**config.mk**
```make
export PLATFORM = ihp-sg13g2
export DESIGN_NAME = mem_stage
export DESIGN_NICKNAME = d
export VERILOG_FILES = /design/src/rtl/mem_stage.sv
export SDC_FILE = /design/constraint.sdc
export NUM_CORES = 1
export LEC_CHECK = 0
export BUFFER_PORTS_ARGS = -buffer_cell sg13g2_buf_4
export CAP_MARGIN = 25
export CORE_MARGIN = 30
export CORE_UTILIZATION = 30
export DETAILED_ROUTE_END_ITERATION = 10
export HOLD_SLACK_MARGIN = 0.06
export PLACE_DENSITY = 0.61
export SYNTH_ARGS = -nofsm -noshare
export SYNTH_HDL_FRONTEND = slang
export SYNTH_SLANG_ARGS = --single-unit
export TNS_END_PERCENT = 5
```
**constraint.sdc**
```tcl
create_clock -name clk -period 1.53 [get_ports clk]
set_clock_uncertainty 0.2 [all_clocks]
set_input_delay 0.0765 -clock clk [delete_from_list [all_inputs] [get_ports clk]]
set_output_delay 0.0765 -clock clk [all_outputs]
set_load 0.01 [all_outputs]
```
**src/rtl/mem_stage.sv**
```systemverilog
// Data-memory access stage of the RV32I pipeline: single-outstanding request/ready bus
// master with byte lanes, load extension, fault detection and the MEM/WB register.
module mem_stage #(
    parameter int BUS_TIMEOUT = 255
) (
    input  logic        clk,
    input  logic        reset,
    input  logic [31:0] pc_in,
    input  logic [31:0] alu_result_in,
    input  logic [31:0] rs2_data_in,
    input  logic [4:0]  rd_in,
    input  logic        reg_write_in,
    input  logic        mem_read_in,
    input  logic        mem_write_in,
    input  logic [2:0]  mem_size_in,
    output logic        dmem_req,
    output logic        dmem_we,
    output logic [31:0] dmem_addr,
    output logic [31:0] dmem_wdata,
    output logic [3:0]  dmem_be,
    input  logic [31:0] dmem_rdata,
    input  logic        dmem_ready,
    output logic        stall_out,
    output logic [31:0] wb_pc_out,
    output logic [31:0] wb_data_out,
    output logic [4:0]  wb_rd_out,
    output logic        wb_reg_write_out,
    output logic        mem_err_out
);

    localparam logic [0:0] ST_IDLE = 1'b0;
    localparam logic [0:0] ST_BUSY = 1'b1;
    localparam logic [15:0] TIMEOUT_LAST = 16'(BUS_TIMEOUT - 1);

    logic [0:0]  state;
    logic [15:0] timeout_cnt;
    logic [31:0] lat_pc;
    logic [4:0]  lat_rd;
    logic        lat_reg_write;
    logic [2:0]  lat_size;
    logic [1:0]  lat_addr_lo;

    logic        access;
    logic        illegal;
    logic        misaligned;
    logic        fault;
    logic        accept;
    logic        timeout_hit;
    logic [3:0]  store_be;
    logic [31:0] store_wdata;
    logic [31:0] rdata_shifted;
    logic [31:0] load_data;

    // Decode legality of the access currently at the EX/MEM outputs.
    always_comb begin
        access     = mem_read_in | mem_write_in;
        illegal    = (mem_read_in & mem_write_in)
                   | (mem_size_in == 3'b011) | (mem_size_in == 3'b110) | (mem_size_in == 3'b111)
                   | (mem_write_in & mem_size_in[2]);
        misaligned = ((mem_size_in[1:0] == 2'b01) & alu_result_in[0])
                   | ((mem_size_in[1:0] == 2'b10) & (alu_result_in[1:0] != 2'b00));
        fault      = access & (illegal | misaligned);
        accept     = access & ~fault;
    end

    always_comb begin
        store_be    = 4'b1111;
        store_wdata = rs2_data_in;
        case (mem_size_in[1:0])
            2'b00: begin
                store_be    = 4'b0001 << alu_result_in[1:0];
                store_wdata = {4{rs2_data_in[7:0]}};
            end
            2'b01: begin
                store_be    = 4'b0011 << {alu_result_in[1], 1'b0};
                store_wdata = {2{rs2_data_in[15:0]}};
            end
            default: begin
                store_be    = 4'b1111;
                store_wdata = rs2_data_in;
            end
        endcase
    end

    // Aligned halves have addr[0]=0, so one shift brings either lane width down to bit 0.
    always_comb begin
        rdata_shifted = dmem_rdata >> {lat_addr_lo, 3'b000};
        case (lat_size[1:0])
            2'b00:   load_data = {{24{~lat_size[2] & rdata_shifted[7]}}, rdata_shifted[7:0]};
            2'b01:   load_data = {{16{~lat_size[2] & rdata_shifted[15]}}, rdata_shifted[15:0]};
            default: load_data = dmem_rdata;
        endcase
    end

    always_comb begin
        timeout_hit = (state == ST_BUSY) & ~dmem_ready & (timeout_cnt == TIMEOUT_LAST);
        if (state == ST_IDLE) begin
            stall_out = accept;
        end else begin
            stall_out = ~dmem_ready & ~timeout_hit;
        end
    end

    always_ff @(posedge clk) begin
        if (reset) begin
            state            <= ST_IDLE;
            timeout_cnt      <= '0;
            dmem_req         <= 1'b0;
            dmem_we          <= 1'b0;
            dmem_addr        <= '0;
            dmem_wdata       <= '0;
            dmem_be          <= '0;
            lat_pc           <= '0;
            lat_rd           <= '0;
            lat_reg_write    <= 1'b0;
            lat_size         <= '0;
            lat_addr_lo      <= '0;
            wb_pc_out        <= '0;
            wb_data_out      <= '0;
            wb_rd_out        <= '0;
            wb_reg_write_out <= 1'b0;
            mem_err_out      <= 1'b0;
        end else begin
            case (state)
                ST_IDLE: begin
                    wb_pc_out <= pc_in;
                    wb_rd_out <= rd_in;
                    if (fault) begin
                        wb_data_out      <= '0;
                        wb_reg_write_out <= 1'b0;
                        mem_err_out      <= 1'b1;
                    end else if (accept) begin
                        wb_data_out      <= '0;
                        wb_reg_write_out <= 1'b0;
                        mem_err_out      <= 1'b0;
                        lat_pc           <= pc_in;
                        lat_rd           <= rd_in;
                        lat_reg_write    <= reg_write_in;
                        lat_size         <= mem_size_in;
                        lat_addr_lo      <= alu_result_in[1:0];
                        dmem_req         <= 1'b1;
                        dmem_we          <= mem_write_in;
                        dmem_addr        <= {alu_result_in[31:2], 2'b00};
                        dmem_wdata       <= store_wdata;
                        dmem_be          <= store_be;
                        timeout_cnt      <= '0;
                        state            <= ST_BUSY;
                    end else begin
                        wb_data_out      <= alu_result_in;
                        wb_reg_write_out <= reg_write_in;
                        mem_err_out      <= 1'b0;
                    end
                end
                ST_BUSY: begin
                    wb_pc_out <= lat_pc;
                    wb_rd_out <= lat_rd;
                    if (dmem_ready) begin
                        wb_data_out      <= dmem_we ? 32'd0 : load_data;
                        wb_reg_write_out <= lat_reg_write & ~dmem_we;
                        mem_err_out      <= 1'b0;
                        dmem_req         <= 1'b0;
                        state            <= ST_IDLE;
                    end else if (timeout_hit) begin
                        wb_data_out      <= '0;
                        wb_reg_write_out <= 1'b0;
                        mem_err_out      <= 1'b1;
                        dmem_req         <= 1'b0;
                        state            <= ST_IDLE;
                    end else begin
                        wb_data_out      <= '0;
                        wb_reg_write_out <= 1'b0;
                        mem_err_out      <= 1'b0;
                        timeout_cnt      <= timeout_cnt + 16'd1;
                    end
                end
                default: state <= ST_IDLE;
            endcase
        end
    end

endmodule
```
==> results of run 1 <==
## report_power, final
group	internal (mW)	switching, mW
Sequential	7.32	0.0740
Clock	3.12	1.64
Combinational	0.877	0.672
Total	11.3	2.39
## kinds of logic after synthesis
| kind of cell | Yosys count | share of synthesized area |
|---|---|---|
| AND/OR/NAND/NOR | 480 | 0.217 |
| AO/OA/AOI/OAI | 253 | 0.139 |
| flip-flops | 199 | 0.553 |
| buffers and inverters | 116 | 0.0578 |
| multiplexers | 29 | 0.0321 |
| other | 2 | 0.000823 |
| XOR/XNOR | 1 | 0.000823 |
## worst max-delay path: stages
cell and delay [ns]:
dlygate4sd3_1 0.37, buf_4 0.12, nor2b_1 0.10, a22oi_1 0.10
o21ai_1 0.14, buf_2 0.12, and2_2 0.12, buf_4 0.10
## through the flow
stage / setup WS (ns) / hold WS [ns] / power (mW) / cells
detailed placement: 0.0372 / 0.0558 / 8.61 / 1601
CTS: -0.0118 / -0.321 / 13.8 / 1886
finish: -0.00167 / -0.293 / 13.7 / 1892
global placement: 0.0283 / 0.0523 / 8.60 / 1601
floorplan: 0.174 / -0.0352 / 7.95 / 1279
global route: -0.118 / -0.327 / 14.1 / 1892
## flip-flops by register name (all words and copies together) (netlist names)
name              cells
wb_data_out          32
dmem_be               4
lat_pc               32
timeout_cnt          16
wb_reg_write_out      1
wb_rd_out             5
dmem_wdata           32
dmem_we               1
state                 1
dmem_req              1
dmem_addr            30
lat_size              3
wb_pc_out            32
lat_rd                5
mem_err_out           1
lat_addr_lo           2
lat_reg_write         1
## Yosys cell counts, types with 3 or more instances
master / number
buf_4: 12
buf_2: 27
a21oi_1: 167
a21o_1: 15
buf_8: 5
nand3b_1: 3
a221oi_1: 8
buf_1: 49
nor4_1: 8
or2_1: 9
nand4_1: 11
nand3_1: 9
inv_1: 22
o21ai_1: 30
or3_1: 4
and2_1: 21
nor3_1: 26
nor2_1: 72
nor2b_1: 7
a22oi_1: 33
mux2_1: 27
dfrbpq_1: 199
nand2b_1: 21
nand2_1: 279
## layout make-up
type | instances | area [um^2]
fill | 3269 | 29800
sequential | 199 | 9760
timing repair buffer | 650 | 8970
multi-input combinational | 763 | 6900
clock buffer | 49 | 1500
tie | 201 | 1460
inverter | 23 | 129
clock inverter | 7 | 38.1
## worst paths after layout
path / cells after the start / end / slack, ns
worst min-delay path: 2 / dmem_req / -0.29
worst max-delay path: 8 / stall_out / -0.002
worst max register to register: 10 / timeout_cnt[8] / 0.02
worst min register to register: 2 / wb_pc_out[8] / 0.09
## routing by layer
layer,track usage,vias to the layer above,wire [um]
Metal4,0.00129,5,1160
Metal1,-,5198,-
Metal2,0.193,4715,29800
Metal5,0,-,46
Metal3,0.117,208,22800
## repair_timing
item | 4_1_cts | 5_1_grt
setup endpoints to repair | 1 | 46
pin swaps | 8 | 6
gates resized for setup | 10 | 16
endpoints found under the hold margin | 191 | 13
setup buffers | 14 | 1
hold buffers | 218 | 6
==> key figures, run 1 <==
Status
  • Status: finished, violations left
  • Failing checks: hold timing, fanout limit, setup timing

Finish
  • Finished Core Util: 0.491
  • Diodes inserted: 0
  • Layout Nets: a little over 2000
  • Most common cell after layout, fill and taps aside: buf_4
  • Share of layout cells above drive strength 1: 0.206
  • Area Growth Syn to Fin: 63.0%
  • Commonest cells after routing, fill and taps aside: buf_4 (288), nand2_1 (279), dlygate4sd3_1 (224), tiehi (199), dfrbpq_1 (195)
  • Final instance area: between 20000 and 30000 um^2

Die
  • Tapcells: 0
  • Die Span X: roughly 300 um
  • DIE AREA: between 90000 and 100000 um^2
  • Die H: a little over 300 um
  • Cell row count: 64
  • CORE AREA: 58500 um^2
  • Top Ports: about 280
  • Initial core utilization: 0.301

Clocking
  • CTS tree: built
  • Clock slew at reported path FFs: 0.03 ns
  • CTS sink cnt: 199
  • H-tree depth: 5
  • Num CTS Buffers: ~50
  • CTS Buffer Depth: 3
  • Root buffer cell: buf_8
  • Clock Latency Late Sink: 0.38 ns

Critical path
  • WP data arrival: ~1.3 ns
  • Critical Path Start: mem_write_in
  • CP Launch Type: input port
  • Crit path capture type: output pin
  • CP max FO: 7
  • Required @ worst endpoint: approximately 1.3 ns
  • FF-to-FF Start: state
  • Critical path class: input port to output pin

Logic synthesis
  • Syn_area_per_cell: around 16 um^2
  • Cells after Synth: ~1100
  • Sequential-to-total area share from yosys stat: 0.553
  • Flops & latches, synth: about 200
  • Netlist cell types: 38
  • Yosys Warn Count: 1
  • Leading area contributor after synthesis: dfrbpq_1
  • Most area-consuming cells after synthesis: dfrbpq_1 (55%), nand2_1 (11%), a21oi_1 (8.6%)
  • Synthesized area: 17600 um^2
  • Synth top area share: 0.553
  • Primary FF master, synth: dfrbpq_1

Hold path
  • Hold path startpoint: dmem_ready
  • Worst min-delay path class: input port to flop

Run
  • Maxcap violations: 0

Place
  • Port bufs: about 280
  • Placed cell area: approximately 23000 um^2
  • Gpl congestion: between 0.5 and 0.6
  • Hpwl dp: 41.0 mm

GRT
  • Largest net degree at the start of global routing: 17
  • First-pass GRT wire length: approximately 79 mm
  • Number of global-route vias before repair: 10500
  • All-Layer GR Usage: 0.0758
  • Antenna violations before repair: 0
  • GRT overflow: 0

STA
  • Final setup fails: 1
  • WHS: -0.293 ns
  • Crit share post-route: 1.00
  • Setup WS post-layout: -0.00167 ns
  • Slew @ Worst Pin: between 0.3 and 0.4 ns
  • Min cycle time layout: 1.53 ns
  • F_max: 653 MHz
  • Final Max Tran Viols: 0
  • Worst slew margin: 0.864
  • Final hold violations: 3
  • Fin Setup TNS: -0.00167 ns
  • RSZ-0062 raised after global routing: true
  • Max-fanout violation count: 1

Route
  • Initial DRC count: 563
  • # DRC: 0
  • Avg WL per Cell: about 28 um
  • DR vias/cell: around 5.4
  • Antenna-violating nets left: 0
  • Total Wirelength: 53.8 mm
  • TritonRoute pass-1 iters: 5
  • Vias: roughly 10000

Power
  • P_leak: approximately 2100 nW
  • Pwr/cell area: 477 nW/um^2
  • VDD IR max: between 30 and 40 mV
No activity file was read; power rests on OpenSTA's default activity.
==> run 2: changes to the inputs <==
--- a/config.mk
+++ b/config.mk
@@ -5,13 +5,14 @@
 export SDC_FILE = /design/constraint.sdc
 export NUM_CORES = 1
 export LEC_CHECK = 0
-export BUFFER_PORTS_ARGS = -buffer_cell sg13g2_buf_4
+export BUFFER_PORTS_ARGS = -buffer_cell sg13g2_buf_2
 export CAP_MARGIN = 25
 export CORE_MARGIN = 30
 export CORE_UTILIZATION = 30
 export DETAILED_ROUTE_END_ITERATION = 10
 export HOLD_SLACK_MARGIN = 0.06
 export PLACE_DENSITY = 0.61
+export RECOVER_POWER = 50
 export SYNTH_ARGS = -nofsm -noshare
 export SYNTH_HDL_FRONTEND = slang
 export SYNTH_SLANG_ARGS = --single-unit
==> constraint.sdc (replaced) <==
create_clock -name clk -period 1.6 [get_ports clk]
set_clock_uncertainty 0.2 [all_clocks]
set_input_delay 0.08 -clock clk [delete_from_list [all_inputs] [get_ports clk]]
set_output_delay 0.08 -clock clk [all_outputs]
set_load 0.01 [all_outputs]
==> key figures, run 2 (synthesis results as in run 1) <==
Place
  • Port bufs: 281 (unchanged)
  • Placed cells: 1602 (+0.062%)
  • Gpl congestion: 0.587 (+1.2%)
  • Hpwl dp: 40.5 mm (-1.3%)

STA
  • Slew @ Worst Pin: 0.354 ns (+0.0117 ns)
  • Final setup fails: 0 (-1)
  • Fin Setup TNS: 0 ns (+0.00167 ns)
  • Max-fanout violation count: 1 (unchanged)
  • Crit share post-route: 0.977
  • RSZ-0062 raised after global routing: true
  • Final Max Tran Viols: 0 (unchanged)
  • Min cycle time layout: roughly 1.6 ns
  • Final hold violations: 0 (-3)
  • F_max: about 640 MHz
  • Worst slew margin: 0.859 (-0.00466)

Clocking
  • Root buffer cell: buf_8
  • Clock Latency Late Sink: 0.37 ns (about the same)
  • CTS Buffer Depth: 3 (unchanged)
  • Clock slew at reported path FFs: 0.03 ns (about the same)
  • Num CTS Buffers: 49 (unchanged)
  • CTS tree: built
  • H-tree depth: 5 (unchanged)
  • CTS sink cnt: 199 (unchanged)

Power
  • Clock network power share: 0.353 (+0.005)
  • VDD IR max: 11.0 mV (-64%)
  • Switching portion of total power: 0.175 (+0.000874)
  • Int Power: 10.6 mW (-6.1%)
  • P_leak: 2160 nW (+2.3%)
  • Net load switching power: 2.26 mW (-5.6%)
  • Pwr/cell area: 484 nW/um^2 (+1.5%)
  • Final Power: 12.9 mW (-6.0%)
  • Comb pwr share: 0.099 (-0.014)
  • Flop pwr share: 0.548 (+0.009)

Critical path
  • CP Launch Type: flop
  • Required @ worst endpoint: 1.65 ns (+0.40 ns)
  • CP max FO: 4 (-3)
  • WP data arrival: 1.61 ns (+0.35 ns)
  • Crit path capture type: flop
  • Critical path class: flop to flop

Finish
  • Area of the multi-input gates: 6890 um^2 (-0.21%)
  • Share of layout cells above drive strength 1: 0.127 (-0.0783)
  • Commonest cells after routing, fill and taps aside: nand2_1 (279), buf_1 (247), dlygate4sd3_1 (206), tiehi (199), dfrbpq_1 (196)
  • Most common cell after layout, fill and taps aside: nand2_1
  • Non-filler cells, final: 1869 (-1.2%)
  • Area Growth Syn to Fin: 50.9%
  • Diodes inserted: 0 (unchanged)
  • FF+latch area: 9750 um^2 (about the same)
  • Layout Nets: 2006 (-1.1%)
  • Filler Cells Inserted: 3534 (+8.1%)

Die
  • Tapcells: 0 (unchanged)
  • DIE AREA: 91500 um^2 (unchanged)
  • Die H: 303 um (unchanged)
  • CORE AREA: 58500 um^2 (unchanged)
  • Top Ports: 284 (unchanged)
  • Initial core utilization: 0.301 (unchanged)
  • Cell row count: 64 (unchanged)
  • Die Span X: 303 um (unchanged)

GRT
  • All-Layer GR Usage: 0.0747 (-0.00114)
  • Antenna violations before repair: 0 (unchanged)
  • First-pass GRT wire length: 78.2 mm (-1.5%)
  • Number of global-route vias before repair: 10200 (-2.9%)
  • Largest net degree at the start of global routing: 17 (unchanged)
  • GRT overflow: 0 (unchanged)

Route
  • Total Wirelength: 53.3 mm (-1.0%)
  • DR vias/cell: 5.36 (+0.11%)
  • TritonRoute pass-1 iters: 4 (-1)
  • # DRC: 0 (unchanged)
  • Avg WL per Cell: 28.5 um (+0.18%)
  • Antenna-violating nets left: 0 (unchanged)
  • Vias: 10000 (-1.1%)
  • Initial DRC count: 591 (+5.0%)

Run
  • Maxcap violations: 0 (unchanged)

Status
  • Failing checks: fanout limit
  • Status: finished, violations left

Hold path
  • Worst min-delay path class: input port to flop
run 2: cell types whose count changed in the layout (fill, tap and decap cells not counted), moves of 3 or more:
cell and delta:
buf_1 +142, buf_8 +3, buf_4 -286, buf_2 +136, dlygate4sd3_1 -18
run 2: power groups by stage:
stage | sequential [mW] | combinational, mW | clock [mW]
after floorplan | 7.14 | 0.464 | 0
after global placement | 7.12 | 0.959 | 0
after detailed placement | 7.12 | 0.967 | 0
after CTS | 7.06 | 1.29 | 4.63
after global routing | 7.07 | 1.40 | 4.82
final | 7.06 | 1.28 | 4.54
run 2: stage by stage:
step                hold slack (ns)  worst slack (ns)   util  area [um^2]
floorplan                   -0.0317             0.244      -        19100
global placement             0.0593            0.0118  0.374        21900
detailed placement           0.0639           0.00715  0.374        21900
CTS                          0.0601           0.00254  0.458        26800
global route                 0.0624           -0.0475  0.455        26600
finish                       0.0796            0.0376  0.455        26600
run 2: timing repair:
item / 4_1_cts / 5_1_grt
pin swaps: 5 / 1
setup buffers: 5 / 1
endpoints found under the setup margin: 1 / 23
hold buffers: 203 / 3
resized for setup: 6 / 4
endpoints found under the hold margin: 188 / 3
run 2: metal layers:
| layer | up-vias | routed length (um) | track usage |
|---|---|---|---|
| Metal2 | 4593 | 28800 | 0.190 |
| Metal1 | 5154 | - | - |
| Metal3 | 267 | 22800 | 0.115 |
| Metal4 | 0 | 1640 | 0.00129 |
| Metal5 | - | 0 | 0 |
run 2: critical path: stages, from the launching register on:
cell and delay (ns):
dfrbpq_1 0.22, mux4_1 0.23, nor2b_1 0.16, or2_1 0.10, a22oi_1 0.05, dlygate4sd3_1 0.39, o21ai_1 0.08
run 2: final timing paths:
check	from	to	slack [ns]	cells past startpoint
worst min-delay path	pc_in[26]	lat_pc[26]	0.08	4
worst max register to register	lat_addr_lo[0]	wb_data_out[15]	0.04	6
worst min register to register	lat_pc[25]	wb_pc_out[25]	0.09	2
worst max-delay path	lat_addr_lo[0]	wb_data_out[15]	0.04	6
run 2: layout make-up:
cell class	count	area share
Sequential cell	199	0.366
Clock buffer	49	0.0565
Tie cell	201	0.0548
Timing Repair Buffer	627	0.258
Clock inverter	7	0.00143
Inverter	23	0.00477
Multi-Input combinational cell	763	0.259
==> run 3: changes to the inputs <==
--- a/config.mk
+++ b/config.mk
@@ -7,11 +7,10 @@
 export LEC_CHECK = 0
 export BUFFER_PORTS_ARGS = -buffer_cell sg13g2_buf_2
 export CAP_MARGIN = 25
-export CORE_MARGIN = 30
-export CORE_UTILIZATION = 30
+export CORE_UTILIZATION = 45
 export DETAILED_ROUTE_END_ITERATION = 10
-export HOLD_SLACK_MARGIN = 0.06
-export PLACE_DENSITY = 0.61
+export HOLD_SLACK_MARGIN = 0.12
+export PLACE_DENSITY = 0.82
 export RECOVER_POWER = 50
 export SYNTH_ARGS = -nofsm -noshare
 export SYNTH_HDL_FRONTEND = slang
==> key figures, run 3 (synthesis results as in run 1) <==
Finish
  • Diodes inserted: 0 (unchanged)
  • Filler Cells Inserted: 1613 (-54%)
  • Commonest cells after routing, fill and taps aside: dlygate4sd3_1 (330), nand2_1 (279), buf_1 (238), tiehi (199), dfrbpq_1 (194)
  • Non-filler cells, final: 1987 (+6.3%)
  • Final instance area: 28600 um^2 (+7.6%)
  • Area Growth Syn to Fin: 62.3%
  • Finished Core Util: 0.737 (+0.282)
  • Share of layout cells above drive strength 1: 0.124 (-0.00303)
  • Most common cell after layout, fill and taps aside: dlygate4sd3_1
  • Layout Nets: 2124 (+5.9%)

STA
  • Final setup fails: 0 (unchanged)
  • WHS: 0.0983 ns (+0.0188 ns)
  • Min cycle time layout: 1.59 ns (+0.0315 ns)
  • Crit share post-route: 0.996 (+0.0197)
  • Setup WS post-layout: 0.00612 ns (-0.0315 ns)
  • Fin Setup TNS: 0 ns (unchanged)
  • F_max: 627 MHz (-2.0%)
  • Final hold violations: 0 (unchanged)
  • Worst slew margin: 0.861 (+0.00174)
  • Max-fanout violation count: 1 (unchanged)
  • Final Max Tran Viols: 0 (unchanged)
  • RSZ-0062 raised after global routing: true
  • Slew @ Worst Pin: 0.350 ns (-0.00437 ns)

GRT
  • Number of global-route vias before repair: 11400 (+12%)
  • First-pass GRT wire length: 89.0 mm (+14%)
  • Antenna violations before repair: 0 (unchanged)
  • Largest net degree at the start of global routing: 17 (unchanged)
  • All-Layer GR Usage: 0.144 (+0.0690)
  • GRT overflow: 0 (unchanged)

Critical path
  • CP max-delay cell: dlygate4sd3_1
  • Required @ worst endpoint: 1.65 ns (about the same)
  • Crit path capture type: flop
  • Critical Path Start: mem_size_in[0]
  • CP Launch Type: input port
  • Crit-path cells: dlygate4sd3_1 -> buf_2 -> buf_2 -> buf_4 -> and2_1 -> a21oi_1 -> o21ai_1 -> dlygate4sd3_1 -> nand2_1 -> a21oi_1
  • Buffer and inverter count on the worst path: 5 (+4)
  • FF-to-FF Start: state
  • Top delay family on crit path: buffers and inverters
  • Worst path max stage delay: 0.42 ns (+0.03 ns)
  • WP data arrival: 1.64 ns (+0.03 ns)
  • CP max FO: 8 (+4)
  • Critical path class: input port to flop

Power
  • Final Power: 13.2 mW (+2.6%)
  • VDD IR max: 27.1 mV (+150%)
  • P_leak: 909 nW (-58%)
  • Pwr/cell area: 461 nW/um^2 (-4.6%)

Die
  • Tapcells: 0 (unchanged)
  • DIE AREA: 54300 um^2 (-41%)
  • Initial core utilization: 0.454 (+0.152)
  • CORE AREA: 38900 um^2 (-34%)
  • Die Span X: 233 um (-23%)
  • Cell row count: 52 (-19%)
  • Top Ports: 284 (unchanged)
  • Die H: 233 um (-23%)

Clocking
  • Root buffer cell: buf_8
  • Clock slew at reported path FFs: 0.03 ns (about the same)
  • CTS Buffer Depth: 3 (unchanged)
  • CTS sink cnt: 199 (unchanged)
  • H-tree depth: 5 (unchanged)
  • Num CTS Buffers: 49 (unchanged)
  • Clock Latency Late Sink: 0.37 ns (about the same)
  • CTS tree: built

Place
  • Placed cells: 1588 (-0.87%)
  • Gpl congestion: 0.583 (-0.77%)
  • Pre-CTS setup slack: 0.0423 ns (+0.0352 ns)
  • Hpwl dp: 34.3 mm (-15%)
  • Placed cell area: 21700 um^2 (-0.67%)
  • Port bufs: 281 (unchanged)

Route
  • Antenna-violating nets left: 0 (unchanged)
  • Avg WL per Cell: 30.3 um (+6.4%)
  • TritonRoute pass-1 iters: 5 (+1)
  • # DRC: 0 (unchanged)
  • Vias: 11900 (+19%)
  • DR vias/cell: 5.99 (+12%)
  • Initial DRC count: 1299 (+120%)
  • Total Wirelength: 60.3 mm (+13%)

Status
  • Failing checks: fanout limit
  • Status: finished, violations left

Hold path
  • Hold path startpoint: mem_size_in[2]
  • Worst min-delay path class: input port to flop

Run
  • Maxcap violations: 0 (unchanged)
[run 3: final cells by class]
type	count	area [um^2]	area share
Clock buffer	49	1500	0.0525
Clock inverter	7	38.1	0.00133
Inverter	23	129	0.00450
Multi-Input combinational cell	763	6920	0.242
Sequential cell	199	9760	0.341
Tie cell	201	1460	0.0509
Timing Repair Buffer	745	8840	0.309
[run 3: worst paths after layout]
path	endpoint	slack, ns	depth (start not counted)
max	dmem_wdata[28]	0.006	10
min	timeout_cnt[10]	0.1	7
max reg2reg	wb_data_out[23]	0.04	5
min reg2reg	wb_pc_out[24]	0.1	2
[run 3: routing by layer]
layer   track usage  wire length, um  vias to the layer above
Metal3        0.181            21900                      929
Metal2        0.394            31100                     5569
Metal5            0               50                        -
Metal1            -                -                     5400
Metal4       0.0256             7240                       10
[run 3: worst min-delay path: stages]
cell and delay (ns):
buf_2 0.06, or4_1 0.10, a221oi_1 0.10, o21ai_1 0.10, buf_4 0.10, xnor2_1 0.07, nor2_1 0.03
[run 3: what timing repair did]
item / CTS / global route
hold endpoints to repair: 191 / 1
hold buffers: 331 / 1
setup endpoints to repair: 1 / 53
gates resized for setup: 8 / 25
pin swaps: 3 / 4
setup buffers: 6 / 7
[run 3: power breakdown]
| group | switching, mW | internal (mW) |
|---|---|---|
| Combinational | 0.720 | 0.790 |
| Clock | 1.66 | 2.99 |
| Sequential | 0.0701 | 7.00 |
| Total | 2.45 | 10.8 |
